<file path="config.mk">
export PLATFORM = ihp-sg13g2
export DESIGN_NAME = apb_master_n_flat
export DESIGN_NICKNAME = d
export VERILOG_FILES = /design/src/rtl/apb_master_n_pkg.sv /design/src/rtl/apb_master_n_if.sv /design/src/rtl/apb_master_n_addr_decoder.sv /design/src/rtl/apb_master_n.sv /design/src/flat_wrapper.sv
export SDC_FILE = /design/constraint.sdc
export NUM_CORES = 1
export LEC_CHECK = 0
export ABC_AREA = 1
export CAP_MARGIN = 40
export CORE_MARGIN = 17
export CORE_UTILIZATION = 25
export DETAILED_ROUTE_END_ITERATION = 6
export DONT_BUFFER_PORTS = 1
export PLACE_DENSITY_LB_ADDON = 0.05
export SYNTH_ARGS = -nofsm -noshare
export SYNTH_HDL_FRONTEND = slang
export SYNTH_SLANG_ARGS = --single-unit
export TNS_END_PERCENT = 20
</file>
<file path="constraint.sdc">
create_clock -name PCLK -period 2.8 [get_ports PCLK]
set_input_delay 0.56 -clock PCLK [delete_from_list [all_inputs] [get_ports PCLK]]
set_output_delay 0.56 -clock PCLK [all_outputs]
set_load 0.02 [all_outputs]
</file>
<file path="src/rtl/apb_master_n_pkg.sv">
// apb_pkg: shared FSM state type and default address-map constants for the
// APB bridge master, its decoder, the interconnect and the linker map.
// Ports: none (package).
package apb_pkg;

  typedef enum logic [1:0] {
    IDLE   = 2'd0,
    SETUP  = 2'd1,
    ACCESS = 2'd2
  } apb_state_t;

  localparam logic [31:0] APB_BASE_ADDR = 32'h1000_0000;
  localparam int          APB_SLOT_BITS = 12;

  // Width of a slave index; a single-slave bus still gets a 1-bit index.
  function automatic int idx_width(input int n);
    return (n > 1) ? $clog2(n) : 1;
  endfunction

endpackage

</file>
<file path="src/rtl/apb_master_n_if.sv">
// apb_master_n_if: APB3 bus bundle between the bridge master and its slaves.
// Ports: none; signals PADDR/PWRITE/PENABLE/PWDATA/PSTRB/PSEL from master,
//        PRDATA (slave k at [k*DW +: DW]) / PREADY / PSLVERR from slaves.
interface apb_master_n_if #(
  parameter int AW   = 32,
  parameter int DW   = 32,
  parameter int NSLV = 6
);

  logic [AW-1:0]      PADDR;
  logic               PWRITE;
  logic               PENABLE;
  logic [DW-1:0]      PWDATA;
  logic [DW/8-1:0]    PSTRB;
  logic [NSLV-1:0]    PSEL;
  logic [NSLV*DW-1:0] PRDATA;
  logic [NSLV-1:0]    PREADY;
  logic [NSLV-1:0]    PSLVERR;

  modport master (
    output PADDR, PWRITE, PENABLE, PWDATA, PSTRB, PSEL,
    input  PRDATA, PREADY, PSLVERR
  );

  modport slave (
    input  PADDR, PWRITE, PENABLE, PWDATA, PSTRB, PSEL,
    output PRDATA, PREADY, PSLVERR
  );

endinterface

</file>
<file path="src/rtl/apb_master_n_addr_decoder.sv">
// apb_addr_decoder: combinational slot decode of a request address.
// Ports: addr (in, AW) -> idx (slot index), hit (slot index < NSLV).
// Addresses below BASE_ADDR wrap to a large offset and therefore miss.
module apb_addr_decoder
  import apb_pkg::*;
#(
  parameter int            AW        = 32,
  parameter int            NSLV      = 6,
  parameter logic [AW-1:0] BASE_ADDR = AW'(APB_BASE_ADDR),
  parameter int            SLOT_BITS = APB_SLOT_BITS
) (
  input  logic [AW-1:0]                addr,
  output logic [idx_width(NSLV)-1:0]   idx,
  output logic                         hit
);

  localparam int            OW        = AW - SLOT_BITS;
  localparam logic [OW-1:0] BASE_SLOT = BASE_ADDR[AW-1:SLOT_BITS];
  localparam logic [OW-1:0] NSLV_W    = OW'(NSLV);

  logic [OW-1:0] off;

  // Unsigned subtraction: modular wrap makes low addresses miss for free.
  assign off = addr[AW-1:SLOT_BITS] - BASE_SLOT;
  assign hit = (off < NSLV_W);
  assign idx = off[idx_width(NSLV)-1:0];

endmodule

</file>
<file path="src/rtl/apb_master_n.sv">
// apb_master_n: APB3 bridge master from the core load/store path, NSLV slaves.
// Ports: PCLK/PRESET (async, active-high); apb (master modport of the bus);
//        core side transfer/write/addr/wdata/strb in, ready/rdata/err/busy out.
// Optional PREADY watchdog compiled in with `define APB_MASTER_TIMEOUT_EN.
module apb_master_n
  import apb_pkg::*;
#(
  parameter int            AW        = 32,
  parameter int            DW        = 32,
  parameter int            NSLV      = 6,
  parameter logic [AW-1:0] BASE_ADDR = AW'(APB_BASE_ADDR),
  parameter int            SLOT_BITS = APB_SLOT_BITS,
  parameter int            TIMEOUT   = 255
) (
  input  logic            PCLK,
  input  logic            PRESET,
  apb_master_n_if.master  apb,
  input  logic            transfer,
  input  logic            write,
  input  logic [AW-1:0]   addr,
  input  logic [DW-1:0]   wdata,
  input  logic [DW/8-1:0] strb,
  output logic            ready,
  output logic [DW-1:0]   rdata,
  output logic            err,
  output logic            busy
);

  localparam int IW = idx_width(NSLV);
  localparam int SW = DW / 8;

  apb_state_t      state_q, state_d;
  logic [AW-1:0]   paddr_q;
  logic            pwrite_q;
  logic [DW-1:0]   pwdata_q;
  logic [SW-1:0]   pstrb_q;
  logic [IW-1:0]   idx_q;
  logic            hit_q;

  logic [IW-1:0]   dec_idx;
  logic            dec_hit;
  logic            req_ld;
  logic            sel_rdy;
  logic            done;
  logic            tmo_hit;
  logic            tmo;

  apb_addr_decoder #(
    .AW        (AW),
    .NSLV      (NSLV),
    .BASE_ADDR (BASE_ADDR),
    .SLOT_BITS (SLOT_BITS)
  ) u_dec (
    .addr (addr),
    .idx  (dec_idx),
    .hit  (dec_hit)
  );

`ifdef APB_MASTER_TIMEOUT_EN
  localparam int CW = (TIMEOUT > 255) ? 16 : 8;
  logic [CW-1:0] cnt_q;

  assign tmo = (cnt_q == CW'(TIMEOUT));

  always_ff @(posedge PCLK or posedge PRESET) begin
    if (PRESET) begin
      cnt_q <= '0;
    end else if (state_q == SETUP) begin
      cnt_q <= '0;
    end else if (state_q == ACCESS && !sel_rdy && !tmo) begin
      cnt_q <= cnt_q + 1'b1;
    end
  end
`else
  logic tmo_unused;
  assign tmo_unused = (TIMEOUT != 0);
  assign tmo        = 1'b0;
`endif

  // An unmapped request has no slave to wait on; it completes immediately.
  assign sel_rdy = hit_q ? apb.PREADY[idx_q] : 1'b1;

  always_comb begin
    state_d = state_q;
    req_ld  = 1'b0;
    done    = 1'b0;
    tmo_hit = 1'b0;
    unique case (state_q)
      IDLE: begin
        if (transfer) begin
          req_ld  = 1'b1;
          state_d = SETUP;
        end
      end
      SETUP: state_d = ACCESS;
      ACCESS: begin
        if (sel_rdy) begin
          done = 1'b1;
          if (transfer) begin
            req_ld  = 1'b1;
            state_d = SETUP;
          end else begin
            state_d = IDLE;
          end
        end else if (tmo) begin
          // Forced abort always returns to IDLE; a pending request is retried.
          done    = 1'b1;
          tmo_hit = 1'b1;
          state_d = IDLE;
        end
      end
      default: state_d = IDLE;
    endcase
  end

  always_comb begin
    ready = done;
    err   = done && (!hit_q || tmo_hit || apb.PSLVERR[idx_q]);
    rdata = '0;
    if (done && hit_q && !pwrite_q && !tmo_hit) rdata = apb.PRDATA[idx_q*DW +: DW];
  end

  always_ff @(posedge PCLK or posedge PRESET) begin
    if (PRESET) begin
      state_q  <= IDLE;
      paddr_q  <= '0;
      pwrite_q <= 1'b0;
      pwdata_q <= '0;
      pstrb_q  <= '0;
      idx_q    <= '0;
      hit_q    <= 1'b0;
    end else begin
      state_q <= state_d;
      if (req_ld) begin
        paddr_q  <= addr;
        pwrite_q <= write;
        pwdata_q <= wdata;
        pstrb_q  <= write ? strb : '0;
        idx_q    <= dec_idx;
        hit_q    <= dec_hit;
      end
    end
  end

  // Bus select/enable come from registers only so slaves never see core glitches.
  always_comb begin
    apb.PSEL = '0;
    if (state_q != IDLE && hit_q) apb.PSEL[idx_q] = 1'b1;
  end

  assign apb.PENABLE = (state_q == ACCESS);
  assign apb.PADDR   = paddr_q;
  assign apb.PWRITE  = pwrite_q;
  assign apb.PWDATA  = pwdata_q;
  assign apb.PSTRB   = pstrb_q;
  assign busy        = (state_q != IDLE);

endmodule

</file>
<file path="src/flat_wrapper.sv">
// flat-port wrapper written by rule: the top's interface ports become plain ports
module apb_master_n_flat import apb_pkg::*;
#(
  parameter int            AW        = 32,
  parameter int            DW        = 32,
  parameter int            NSLV      = 6,
  parameter logic [AW-1:0] BASE_ADDR = AW'(APB_BASE_ADDR),
  parameter int            SLOT_BITS = APB_SLOT_BITS,
  parameter int            TIMEOUT   = 255
)
  (PCLK, PRESET, transfer, write, addr, wdata, strb, ready, rdata, err, busy, apb_PADDR, apb_PWRITE, apb_PENABLE, apb_PWDATA, apb_PSTRB, apb_PSEL, apb_PRDATA, apb_PREADY, apb_PSLVERR);
  apb_master_n_if #(.AW(AW), .DW(DW), .NSLV(NSLV)) apb_i ();
  input  logic PCLK;
  input  logic PRESET;
  input  logic transfer;
  input  logic write;
  input  logic [AW-1:0] addr;
  input  logic [DW-1:0] wdata;
  input  logic [DW/8-1:0] strb;
  output logic ready;
  output logic [DW-1:0] rdata;
  output logic err;
  output logic busy;
  output wire logic [$bits(apb_i.PADDR)-1:0] apb_PADDR;
  output wire logic [$bits(apb_i.PWRITE)-1:0] apb_PWRITE;
  output wire logic [$bits(apb_i.PENABLE)-1:0] apb_PENABLE;
  output wire logic [$bits(apb_i.PWDATA)-1:0] apb_PWDATA;
  output wire logic [$bits(apb_i.PSTRB)-1:0] apb_PSTRB;
  output wire logic [$bits(apb_i.PSEL)-1:0] apb_PSEL;
  input wire logic [$bits(apb_i.PRDATA)-1:0] apb_PRDATA;
  input wire logic [$bits(apb_i.PREADY)-1:0] apb_PREADY;
  input wire logic [$bits(apb_i.PSLVERR)-1:0] apb_PSLVERR;
  assign apb_PADDR = apb_i.PADDR;
  assign apb_PWRITE = apb_i.PWRITE;
  assign apb_PENABLE = apb_i.PENABLE;
  assign apb_PWDATA = apb_i.PWDATA;
  assign apb_PSTRB = apb_i.PSTRB;
  assign apb_PSEL = apb_i.PSEL;
  assign apb_i.PRDATA = apb_PRDATA;
  assign apb_i.PREADY = apb_PREADY;
  assign apb_i.PSLVERR = apb_PSLVERR;
  apb_master_n #(.AW(AW), .DW(DW), .NSLV(NSLV), .BASE_ADDR(BASE_ADDR), .SLOT_BITS(SLOT_BITS), .TIMEOUT(TIMEOUT)) u_core (.PCLK(PCLK), .PRESET(PRESET), .apb(apb_i), .transfer(transfer), .write(write), .addr(addr), .wdata(wdata), .strb(strb), .ready(ready), .rdata(rdata), .err(err), .busy(busy));
endmodule
</file>
Word level (Yosys, flattened, before mapping):

Index checks and enable logic that the tools add are counted.

* flip-flop bits (word level): 75
* bits in latches: 0
* bits in writable memories: 0
* memory bits (read-only): 0
* output and inout port bits: 111
* word-level logic and storage cells: 46
* memories: 0

* add/sub/neg operators: 1
* multiply operators: 0
* divide/modulo/power cells: 0
* magnitude comparators: 3
* eq/ne operators: 4
* shift-type cells: 1
* multiplexer cells: 19
* bitwise logic cells: 0
* reductions and logical operators: 11

Operator list (count)
* 192-bit by 9-bit variable part select with 32-bit output: 1
* 32-bit 2-to-1 mux: 1
* 20-bit by 3-bit < comparator with 1-bit output (second input constant): 1
* 20-bit by 17-bit subtractor with 20-bit output (second input constant): 1
* 1-bit 2-to-1 mux: 9
* 1-bit binary-select mux with 3-bit select: 2
* 6-bit 2-to-1 mux: 1
* 2-bit case mux with 3 select lines: 1
* 1-bit logical AND: 5
* 3-bit by 4-bit < comparator with 1-bit output (second input constant): 1
* 2-bit 2-to-1 mux: 2
* 4-bit 2-to-1 mux: 1
* 1-bit demux with 3-bit select: 1
* 3-bit by 1-bit >= comparator with 1-bit output (second input constant): 1
* 2-bit by 1-bit == test with 1-bit output (second input constant): 1
* 2-bit == test (second input constant): 1
* 1-bit zero test: 2
* 2-bit zero test: 1
* 2-bit by 1-bit != test with 1-bit output (second input constant): 1
* 2-bit != test (second input constant): 1
* 1-bit case mux with 2 select lines: 1
* 2-bit AND reduction: 1
* 2-bit nonzero test: 1
* 1-bit logical OR: 1

Logic depth before layout (Yosys ltp):

Gate-level depths: netlist of the first run.

* word-level depth: 8
* depth in mapped cells: 12
* gate-level depth less buffers: 10

Modules after synthesis:

From an unflattened synthesis of the first run, not the netlist that was laid out.

* cell total of the unflattened synthesis: 592
* area, all modules: 8703.7 um^2

Modules (own cells, without submodules)
* apb_master_n: times used 1, cells an instance 572, area an instance 8553.1 um^2
* apb_addr_decoder: times used 1, cells an instance 20, area an instance 150.6 um^2

Worst setup path after synthesis of the first run:

No wires, ideal clock.

* path kind: input port to output port
* start: input port apb_PREADY[0]
* end: output port rdata[10]
* data arrival time: 1.222 ns
* path slack: 1.018 ns
* stages: 9
* path buffers: 1
* path through: nand3_1 > nand2_2 > nor2b_2 > nand2_1 > nand2_2 > inv_2 > nand2_2 > buf_8 > nor2b_2

* word-level cells in the longest chain between the ends: 8

Ends and longest elaborated chain
* start: declaration: RTL line flat_wrapper.sv:31 `input wire logic [$bits(apb_i.PREADY)-1:0] apb_PREADY;`
* 1-bit binary-select mux with 3-bit select: RTL line apb_master_n.sv:81 `assign sel_rdy = hit_q ? apb.PREADY[idx_q] : 1'b1;`
* 1-bit 2-to-1 mux (implied by the code): RTL line apb_master_n.sv:81
* 1-bit 2-to-1 mux: RTL line apb_master_n.sv:81
* 1-bit 2-to-1 mux: RTL line apb_master_n.sv:97 `if (sel_rdy) begin`
* 1-bit 2-to-1 mux: RTL line apb_master_n.sv:88 `unique case (state_q)`
* net ready: RTL line flat_wrapper.sv:20 `output logic ready;`
* 1-bit logical AND (2 in a row): RTL line apb_master_n.sv:120 `if (done && hit_q && !pwrite_q && !tmo_hit) rdata = apb.PRDATA[idx_q*DW +: DW];`
* 32-bit 2-to-1 mux: RTL line apb_master_n.sv:120
* end: declaration: RTL line flat_wrapper.sv:21 `output logic [DW-1:0] rdata;`

The timed path passes the listed nets, and every way through them passes these cells. The select of a mux whose other input is x is not followed.

==> qor.txt, run 1 <==
Outcome: finished, violations left
Failing checks: max-fanout violations
Simple logic cell fraction of the synthesized area: 35.9%
Fmax: 0.408 GHz
Top cell type's share of synthesized area: 41.1%
Leak: 1560 nW
CTS Hold Buffers Added: 0
Hold path startpoint: u_core.state_q[1]
Fill count: 2335
CTS clock-pin slew for the worst setup and hold paths: 0.03 ns
Layout Skew: 0.0107 ns
Reg2reg setup slack: 0.68 ns
Crit path kind: register to primary output
Die Ht: 219 um
First-pass GRT wire length: 44.2 mm
Tot GR Track Use: 8.66%
Max-fanout violation count: 1
HPWL Detailed: 28.4 mm
Crit path largest cell delay: 0.33 ns
Vias in the first global route: 4704
Hold slack: 0.285 ns
Metal3 wire len: 14.6 mm
Post-CTS Repair Setup Buffers: 0
CTS sink cnt: 72
Die width: 219 um
CTS H-Tree Depth: 4
Worst Setup SP: u_core.apb.PADDR[14]
Top cell by count, worst path: nand2_2
CP arrival: 1.89 ns
DRT iter0 DRCs: 274
Crit start category: register
Final Hold Viols: 0
Post-Syn Instances: 568
Max Cap Viol: 0
I/O pin cnt: 387
DR WL Metal4: 1.25 mm
Mux share of post-synthesis cell area: 0%
WP data required: 2.24 ns
Avg WL per Cell: 51.3 um
Worst hold stages: 1
YS warnings: 1
R2r endpoint: u_core.apb.PADDR[22]
CP delay by family, top: simple AND/OR/NAND/NOR gates
Net Count, Synth: 844
Core Area: 33500 um2
DR vias: 4491
Relative slew slack: 80.3%
Pwr/cell area: 365 nW/um2
Area of the multi-input gates: 4160 um2
CP Cell Sequence: inv_2, nor2_2, nand3_1, nand2_2, nor2b_2, nand2_1, nand2_2, inv_2, nand2_2, buf_2, buf_1, nor2b_2
Top cell type by total area after synthesis: dfrbpq_1
Top post-synthesis cells by area: dfrbpq_1, a22oi_1, nand3_1, nand2_2, nand2_1
Slew Viols, Final: 0
Final min period: 2.45 ns
Setup-failing EPs final: 0
Compound-Gate Fraction of Synth Area: 12.5%
Antenna violations before repair: 0
Reg2reg start: u_core.idx_q[0]
Std cell rows: 48
Unique masters post-synth: 22
Post-CTS sizing: 0
ANT nets after route: 0
Ant. Diodes: 0
Residual DRC: 0
Syn Area/Cell: 15.1 um2
Port bufs: 0
RSZ-0062 raised after global routing: false
Initial core utilization: 25.6%
Xor/xnor share of the synthesized area: 0%
# nets final: 899
Post-synthesis sequential area ratio: 41.1%
Number of CTS-inserted buffers: 17
CTS Buffer Depth: 2
Worst Tran Pin Value: 0.494 ns
Largest family of logic cells by synthesized area: simple AND/OR/NAND/NOR gates
Tcrit/Tclk final: 87.4%
FF+latch area: 3530 um2
TAP cells: 0
Critical path endpoint category: primary output
Share of layout cells above drive strength 1: 22.3%
Metal2 WL: 16.4 mm
Worst VDD drop: 0.00482 V
Buffers & Inverters on Critical Path: 4
Total die area: 48100 um2
Largest net degree at the start of global routing: 17
DRT Pass-1 Iters: 4
Skew-Pair Late Insertion Delay: 0.30 ns
Total gr overflow: 0
Setup tns final: 0 ns
Min-Delay Path Class: register to register
Hold Path End: u_core.state_q[1]
Via-to-Cell Ratio: 7.14
CP max stage cell: dfrbpq_1
P&R area growth vs syn: 7.78%
CTS tree: done
Final WL: 32.3 mm
Root buffer cell: buf_8
R2R cell count: 12
GP Congestion: 0.629
Netlist Area Pre-Place: 8580 um2
Crit Path Max Fanout: 8
Yosys reg bits: 72
## state kept, by name, summed over array words and instances (netlist names)
register	cells
u_core.hit_q	1
u_core.apb.PWDATA	32
u_core.state_q	2
u_core.idx_q	2
u_core.apb.PSTRB	4
u_core.apb.PWRITE	1
u_core.apb.PADDR	30
## report_power, final
part | total, W | internal [W] | switching [W]
combinational | 0.000443 | 0.000216 | 0.000227
sequential | 0.00170 | 0.00154 | 0.000157
clock | 0.00124 | 0.000863 | 0.000376
## layer usage
layer | share of wire [%] | vias to the layer above | global-route usage, %
Metal1 | - | 2153 | -
Metal2 | 51 | 2166 | 20.5
Metal3 | 45 | 172 | 14.3
Metal4 | 3.9 | 0 | 0.420
Metal5 | 0 | - | 0
## synth_stat cells
cell type    n
a22oi_1     96
buf_2       23
inv_4        1
nor2_2       4
nor3_1       3
nor2b_1     10
nand2b_1     1
nand2_1     86
nor4_1       4
nand3_1    111
a221oi_1     1
buf_1       12
nand2_2     73
buf_8        5
inv_2        5
nor2_1       7
inv_1       13
nor2b_2     31
o21ai_1      1
a21oi_1      1
buf_16       8
dfrbpq_1    72
## layout make-up
class | instances | share of cell area, %
Inverter | 19 | 1.27
Timing Repair Buffer | 84 | 7.04
Clock buffer | 17 | 8.10
Clock inverter | 8 | 0.471
Multi-Input combinational cell | 429 | 45.0
Sequential cell | 72 | 38.1
## worst max-delay path by stage
stage / to / slack [ns] / cells past startpoint
finish: rdata[19] / 0.35 / 12
floorplan: u_core.apb.PADDR[0] / 0.78 / 1
global route: rdata[29] / 0.17 / 12
global placement: rdata[21] / 0.63 / 10
detailed placement: u_core.apb.PADDR[22] / 0.56 / 10
CTS: rdata[29] / 0.32 / 12
## logic make-up (layout without fill, tap and decap cells)
group	count (synthesis)	after routing
flops	72	72
buf+inv	67	128
compound gates	99	99
simple gates	330	330
## placed cells by master (no fill, tap or decap), drive strengths merged
cell    Yosys  layout
nor4        4       4
nor2b      41      41
dfrbpq     72      72
buf        48     101
nand3     111     111
o21ai       1       1
a221oi      1       1
a22oi      96      96
nand2b      1       1
a21oi       1       1
nor3        3       3
nor2       11      11
inv        19      27
nand2     159     159
## worst reg2reg max path: cells and delay by family, from the launching register on
| family | cells | stage delay [ns] |
|---|---|---|
| flip-flops | 1 | 0.22 |
| buffers and inverters | 5 | 0.78 |
| AND/OR/NAND/NOR | 7 | 1.00 |
## stage by stage
step | util, % | cells | instance area [um2] | setup slack, ns | total power, W
CTS | 27.6 | 629 | 9250 | 0.324 | 0.00341
global placement | 25.2 | 603 | 8450 | 0.634 | 0.00215
floorplan | - | 568 | 8580 | 0.778 | 0.00205
finish | 27.6 | 629 | 9250 | 0.352 | 0.00338
global route | 27.6 | 629 | 9250 | 0.168 | 0.00351
detailed placement | 25.2 | 604 | 8460 | 0.558 | 0.00216
(Power assumes the default switching activity.)
==> run 2, diff against run 1 <==
--- a/config.mk
+++ b/config.mk
@@ -7,7 +7,7 @@
 export LEC_CHECK = 0
 export ABC_AREA = 1
 export CAP_MARGIN = 40
-export CORE_MARGIN = 17
+export CORE_MARGIN = 20
 export CORE_UTILIZATION = 25
 export DETAILED_ROUTE_END_ITERATION = 6
 export DONT_BUFFER_PORTS = 1
==> run 2 against run 1 <==
  * The flow still finishes with violations (max-fanout violations)
  * Sequential share of layout area grew 0.11 points
  * Sequential power about the same
  * Clock skew rose by 0.0011 ns
  * Fmax decreased by 1.7%
  * Critical endpoint is now rdata[29]
  * Highest routed layer is now Metal5
==> qor.txt, run 2 (same netlist as run 1, synthesis figures left out) <==
Outcome: finished, violations left (unchanged)
Failing checks: max-fanout violations (unchanged)
R2r endpoint: u_core.apb.PADDR[5] (was u_core.apb.PADDR[22])
Die width: 225 um (was 219 um)
Pwr/cell area: 366 nW/um2 (was 365 nW/um2)
Setup-failing EPs final: 0 (unchanged)
Number of CTS-inserted buffers: 17 (unchanged)
Final min period: 2.49 ns (was 2.45 ns)
Ant. Diodes: 0 (unchanged)
CTS H-Tree Depth: 4 (unchanged)
R2R cell count: 12 (unchanged)
Crit start category: register (unchanged)
Share of layout cells above drive strength 1: 21.6% (was 22.3%)
Critical path endpoint category: primary output (unchanged)
Worst Tran Pin Value: 0.321 ns (was 0.494 ns)
Commonest non-fill, non-tap cell in the layout: nand3_1 (unchanged)
P&R area growth vs syn: 7.48% (was 7.78%)
Post-CTS sizing: 0 (unchanged)
Avg WL per Cell: 53.0 um (was 51.3 um)
Final Hold Viols: 0 (unchanged)
Min-Delay Path Class: register to register (unchanged)
CP arrival: 1.93 ns (was 1.89 ns)
HPWL Detailed: 29.3 mm (was 28.4 mm)
Via-to-Cell Ratio: 7.29 (was 7.14)
Final core occ: 27.5% (was 27.6%)
Crit Path Max Fanout: 8 (unchanged)
Root buffer cell: buf_8 (unchanged)
RSZ-0062 raised after global routing: false (unchanged)
Layout Skew: 0.0118 ns (was 0.0107 ns)
DRT Pass-1 Iters: 4 (unchanged)
Total gr overflow: 0 (unchanged)
WP data required: 2.24 ns (about the same)
Final WL: 33.4 mm (was 32.3 mm)
Die Ht: 225 um (was 219 um)
First-pass GRT wire length: 46.1 mm (was 44.2 mm)
Final cell count without fillers: 630 (was 629)
Initial core utilization: 25.6% (unchanged)
Post-CTS Repair Setup Buffers: 0 (unchanged)
Crit path kind: register to primary output (unchanged)
Vias in the first global route: 4967 (was 4704)
I/O pin cnt: 387 (unchanged)
Antenna violations before repair: 0 (unchanged)
Max Cap Viol: 0 (unchanged)
DR vias: 4590 (was 4491)
Largest net degree at the start of global routing: 17 (unchanged)
ANT nets after route: 0 (unchanged)
Hold slack: 0.289 ns (was 0.285 ns)
Worst VDD drop: 0.00290 V (was 0.00482 V)
Max reg flops: 32 (unchanged)
Slew Viols, Final: 0 (unchanged)
CTS tree: done (unchanged)
Tot GR Track Use: 8.51% (was 8.66%)
DP Area: 8430 um2 (was 8460 um2)
CTS sink cnt: 72 (unchanged)
Placed cell count: 605 (was 604)
Fmax: 0.402 GHz (was 0.408 GHz)
Reg2reg start: u_core.idx_q[0] (unchanged)
Std cell rows: 48 (unchanged)
Relative slew slack: 87.2% (was 80.3%)
Total die area: 50800 um2 (was 48100 um2)
GP Congestion: 0.679 (was 0.629)
Skew-Pair Late Insertion Delay: 0.30 ns (about the same)
Most frequent cells in the layout: nand3_1, a22oi_1, nand2_1, buf_1, nand2_2 (unchanged)
Worst Setup SP: u_core.idx_q[0] (was u_core.apb.PADDR[14])
CP Capture Point: rdata[29] (was rdata[19])
CTS Buffer Depth: 2 (unchanged)
Tcrit/Tclk final: 88.9% (was 87.4%)
TAP cells: 0 (unchanged)
DRT iter0 DRCs: 312 (was 274)
Port bufs: 0 (unchanged)
Leak: 1550 nW (was 1560 nW)
Core Area: 33500 um2 (unchanged)
CTS Hold Buffers Added: 0 (unchanged)
Max-fanout violation count: 1 (unchanged)
Reg2reg setup slack: 0.87 ns (was 0.68 ns)
# nets final: 900 (was 899)
Setup tns final: 0 ns (unchanged)
Residual DRC: 0 (unchanged)
Worst hold stages: 1 (unchanged)
CTS clock-pin slew for the worst setup and hold paths: 0.03 ns (about the same)
Cell area after layout: 9230 um2 (was 9250 um2)
==> run 2: layer usage <==
metal / routed length [um] / track usage, % / vias to the layer above
Metal5: 1 / 0 / -
Metal4: 1280 / 0.740 / 2
Metal3: 15600 / 14.4 / 160
Metal2: 16500 / 19.5 / 2260
Metal1: - / - / 2168
==> run 2: worst min-delay path by stage <==
| stage | slack, ns | endpoint | from |
|---|---|---|---|
| 6_report | 0.29 | u_core.state_q[1] | u_core.state_q[1] |
| 3_3_place_gp | 0.28 | u_core.state_q[1] | u_core.state_q[1] |
| 3_5_place_dp | 0.29 | u_core.state_q[1] | u_core.state_q[1] |
| 2_1_floorplan | 0.26 | u_core.state_q[1] | u_core.state_q[1] |
| 5_1_grt | 0.32 | u_core.state_q[1] | u_core.state_q[1] |
| 4_1_cts | 0.29 | u_core.state_q[1] | u_core.state_q[1] |
==> run 2: area by class of cell <==
class,count,area (um2)
Sequential cell,72,3530
Multi-Input combinational cell,429,4160
Timing Repair Buffer,85,626
Inverter,19,118
Clock buffer,17,749
Fill cell,2368,24300
Clock inverter,8,43.5
==> run 2: power breakdown <==
| part | internal [W] | switching [W] |
|---|---|---|
| combinational | 0.000213 | 0.000223 |
| clock | 0.000863 | 0.000376 |
| sequential | 0.00154 | 0.000159 |
==> run 2: worst max-delay path: stages, from the launching register on <==
cell	delay, ns
dfrbpq_1	0.29
buf_1	0.23
nand3_1	0.12
nor2b_2	0.11
nand2_1	0.05
nand2_2	0.06
inv_2	0.10
nand2_2	0.17
buf_2	0.18
buf_2	0.18
nor2b_2	0.14
==> run 2: metrics by stage <==
step / power [W] / worst slack (ns)
2_1_floorplan: 0.00205 / 0.778
3_3_place_gp: 0.00215 / 0.596
3_5_place_dp: 0.00215 / 0.574
4_1_cts: 0.00341 / 0.250
5_1_grt: 0.00352 / 0.133
6_report: 0.00337 / 0.310
==> run 3, diff against run 2 <==
--- a/config.mk
+++ b/config.mk
@@ -11,7 +11,7 @@
 export CORE_UTILIZATION = 25
 export DETAILED_ROUTE_END_ITERATION = 6
 export DONT_BUFFER_PORTS = 1
-export PLACE_DENSITY_LB_ADDON = 0.05
+export GPL_TIMING_DRIVEN = 0
 export SYNTH_ARGS = -nofsm -noshare
 export SYNTH_HDL_FRONTEND = slang
 export SYNTH_SLANG_ARGS = --single-unit
==> run 3 against run 2 <==
  * The flow still finishes with violations (max-fanout violations)
  * First-iteration DRC count is 74% higher
  * Global-route usage is 0.11 points lower
  * Total power is 1.9% higher
  * Clock-buffer cell count stayed put
  * Via count is 3.5% higher
  * Largest cell class unchanged
==> qor.txt, run 3 (same netlist as run 1, synthesis figures left out) <==
Max Cap Viol: 0 (unchanged)
Reg2reg setup slack: 1.03 ns (was 0.87 ns)
TAP cells: 0 (unchanged)
Port bufs: 0 (unchanged)
Commonest non-fill, non-tap cell in the layout: nand3_1 (unchanged)
Crit Path Max Fanout: 8 (unchanged)
Tot GR Track Use: 8.40% (was 8.51%)
Post-CTS Repair Setup Buffers: 0 (unchanged)
Layout Skew: 0.00678 ns (was 0.0118 ns)
CTS sink cnt: 72 (unchanged)
Fmax: 0.382 GHz (was 0.402 GHz)
DRT Pass-1 Iters: 5 (was 4)
Hold path startpoint: u_core.state_q[1] (unchanged)
Crit path kind: register to primary output (unchanged)
DP Worst Slack: 0.375 ns (was 0.574 ns)
GP Congestion: 0.744 (was 0.679)
Leak: 1540 nW (was 1550 nW)
P&R area growth vs syn: 14.0% (was 7.48%)
Vias in the first global route: 4577 (was 4967)
Avg WL per Cell: 51.5 um (was 53.0 um)
Die Ht: 225 um (unchanged)
Metal3 wire len: 15.3 mm (was 15.6 mm)
Setup tns final: 0 ns (unchanged)
Outcome: finished, violations left (unchanged)
ANT nets after route: 0 (unchanged)
CTS Buffer Depth: 2 (unchanged)
Worst VDD drop: 0.00276 V (was 0.00290 V)
Hold Path End: u_core.state_q[1] (unchanged)
Std cell rows: 48 (unchanged)
Most frequent cells in the layout: nand3_1, a22oi_1, nand2_1, nand2_2, dfrbpq_1 (was nand3_1, a22oi_1, nand2_1, buf_1, nand2_2)
Failing checks: max-fanout violations (unchanged)
# nets final: 919 (was 900)
Tcrit/Tclk final: 93.5% (was 88.9%)
I/O pin cnt: 387 (unchanged)
Total gr overflow: 0 (unchanged)
WP data required: 2.24 ns (about the same)
Die width: 225 um (unchanged)
Final cell count without fillers: 649 (was 630)
CTS H-Tree Depth: 4 (unchanged)
Skew-Pair Late Insertion Delay: 0.29 ns (was 0.30 ns)
Final worst-path setup slack: 0.183 ns (was 0.310 ns)
Largest net degree at the start of global routing: 17 (unchanged)
Residual DRC: 0 (unchanged)
Worst Tran Pin Value: 0.327 ns (was 0.321 ns)
CTS tree: done (unchanged)
Initial core utilization: 25.6% (unchanged)
HPWL Detailed: 29.2 mm (was 29.3 mm)
Core Area: 33500 um2 (unchanged)
Crit start category: register (unchanged)
DR vias: 4752 (was 4590)
Antenna violations before repair: 0 (unchanged)
Relative slew slack: 87.0% (was 87.2%)
Setup-failing EPs final: 0 (unchanged)
Final WL: 33.4 mm (about the same)
Cell area after layout: 9790 um2 (was 9230 um2)
Share of layout cells above drive strength 1: 26.2% (was 21.6%)
Final min period: 2.62 ns (was 2.49 ns)
Pwr/cell area: 351 nW/um2 (was 366 nW/um2)
DR WL Metal4: 2.68 mm (was 1.28 mm)
Metal2 WL: 15.2 mm (was 16.5 mm)
Min-Delay Path Class: register to register (unchanged)
Root buffer cell: buf_8 (unchanged)
First-pass GRT wire length: 45.0 mm (was 46.1 mm)
CP arrival: 2.06 ns (was 1.93 ns)
Slew Viols, Final: 0 (unchanged)
Hold slack: 0.307 ns (was 0.289 ns)
Ant. Diodes: 0 (unchanged)
Total die area: 50800 um2 (unchanged)
Placed cell count: 624 (was 605)
R2r endpoint: u_core.apb.PWDATA[1] (was u_core.apb.PADDR[5])
DP Area: 8990 um2 (was 8430 um2)
Critical path endpoint category: primary output (unchanged)
RSZ-0062 raised after global routing: false (unchanged)
Max reg flops: 32 (unchanged)
CTS clock-pin slew for the worst setup and hold paths: 0.03 ns (about the same)
Worst hold stages: 1 (unchanged)
Worst Setup SP: u_core.idx_q[0] (unchanged)
Reg2reg start: u_core.idx_q[0] (unchanged)
Final Hold Viols: 0 (unchanged)
Max-fanout violation count: 1 (unchanged)
DRT iter0 DRCs: 542 (was 312)
R2R cell count: 14 (was 12)
Number of CTS-inserted buffers: 17 (unchanged)
Via-to-Cell Ratio: 7.32 (was 7.29)
## run 3: cell count changes in the layout (fill, tap and decap cells not counted), sizes merged
| cell | before | now |
|---|---|---|
| buf | 102 | 121 |
## run 3: how the worst max path moves through the flow
stage / depth (start not counted) / slack (ns) / endpoint
CTS: 9 / 0.06 / rdata[6]
global route: 9 / 0.01 / rdata[18]
detailed placement: 9 / 0.37 / rdata[6]
finish: 9 / 0.18 / rdata[6]
floorplan: 1 / 0.78 / u_core.apb.PADDR[0]
global placement: 1 / 0.25 / u_core.apb.PADDR[21]
## run 3: worst max-delay path, stage by stage, from the launching register on
cell and delay [ns]:
dfrbpq_1 0.29, buf_8 0.13, buf_1 0.17, nor3_1 0.07
buf_2 0.17, buf_1 0.14, buf_1 0.19, a22oi_1 0.12
nand3_1 0.28, nor2b_2 0.20
## run 3: through the flow
stage,util [%],power (W)
final,29.2,0.00344
after global routing,29.2,0.00356
after CTS,29.2,0.00347
after detailed placement,26.8,0.00222
after global placement,25.6,0.00219
after floorplan,-,0.00205
## run 3: cell type report
cell class	instances	area, um2
buffer	48	777
clock buffer	17	749
clock inverter	8	43.5
fill	2254	23700
inverter	19	118
multi-input combinational	429	4160
sequential	72	3530
timing repair buffer	56	410
## run 3: metal layers
metal	share of wire, %	track usage, %
Metal2	45	19.5
Metal3	46	13.1
Metal4	8.0	1.70
Metal5	0.75	0.170
## run 3: report_power, final
group | internal [W] | switching (W) | total (W)
Combinational | 0.000251 | 0.000256 | 0.000507
Sequential | 0.00154 | 0.000161 | 0.00170
Clock | 0.000862 | 0.000368 | 0.00123
## run 3: timing repair
item	CTS	global route
setup endpoints to repair	0	3
hold endpoints to repair	0	0
hold buffers	0	0
gates resized for setup	0	3
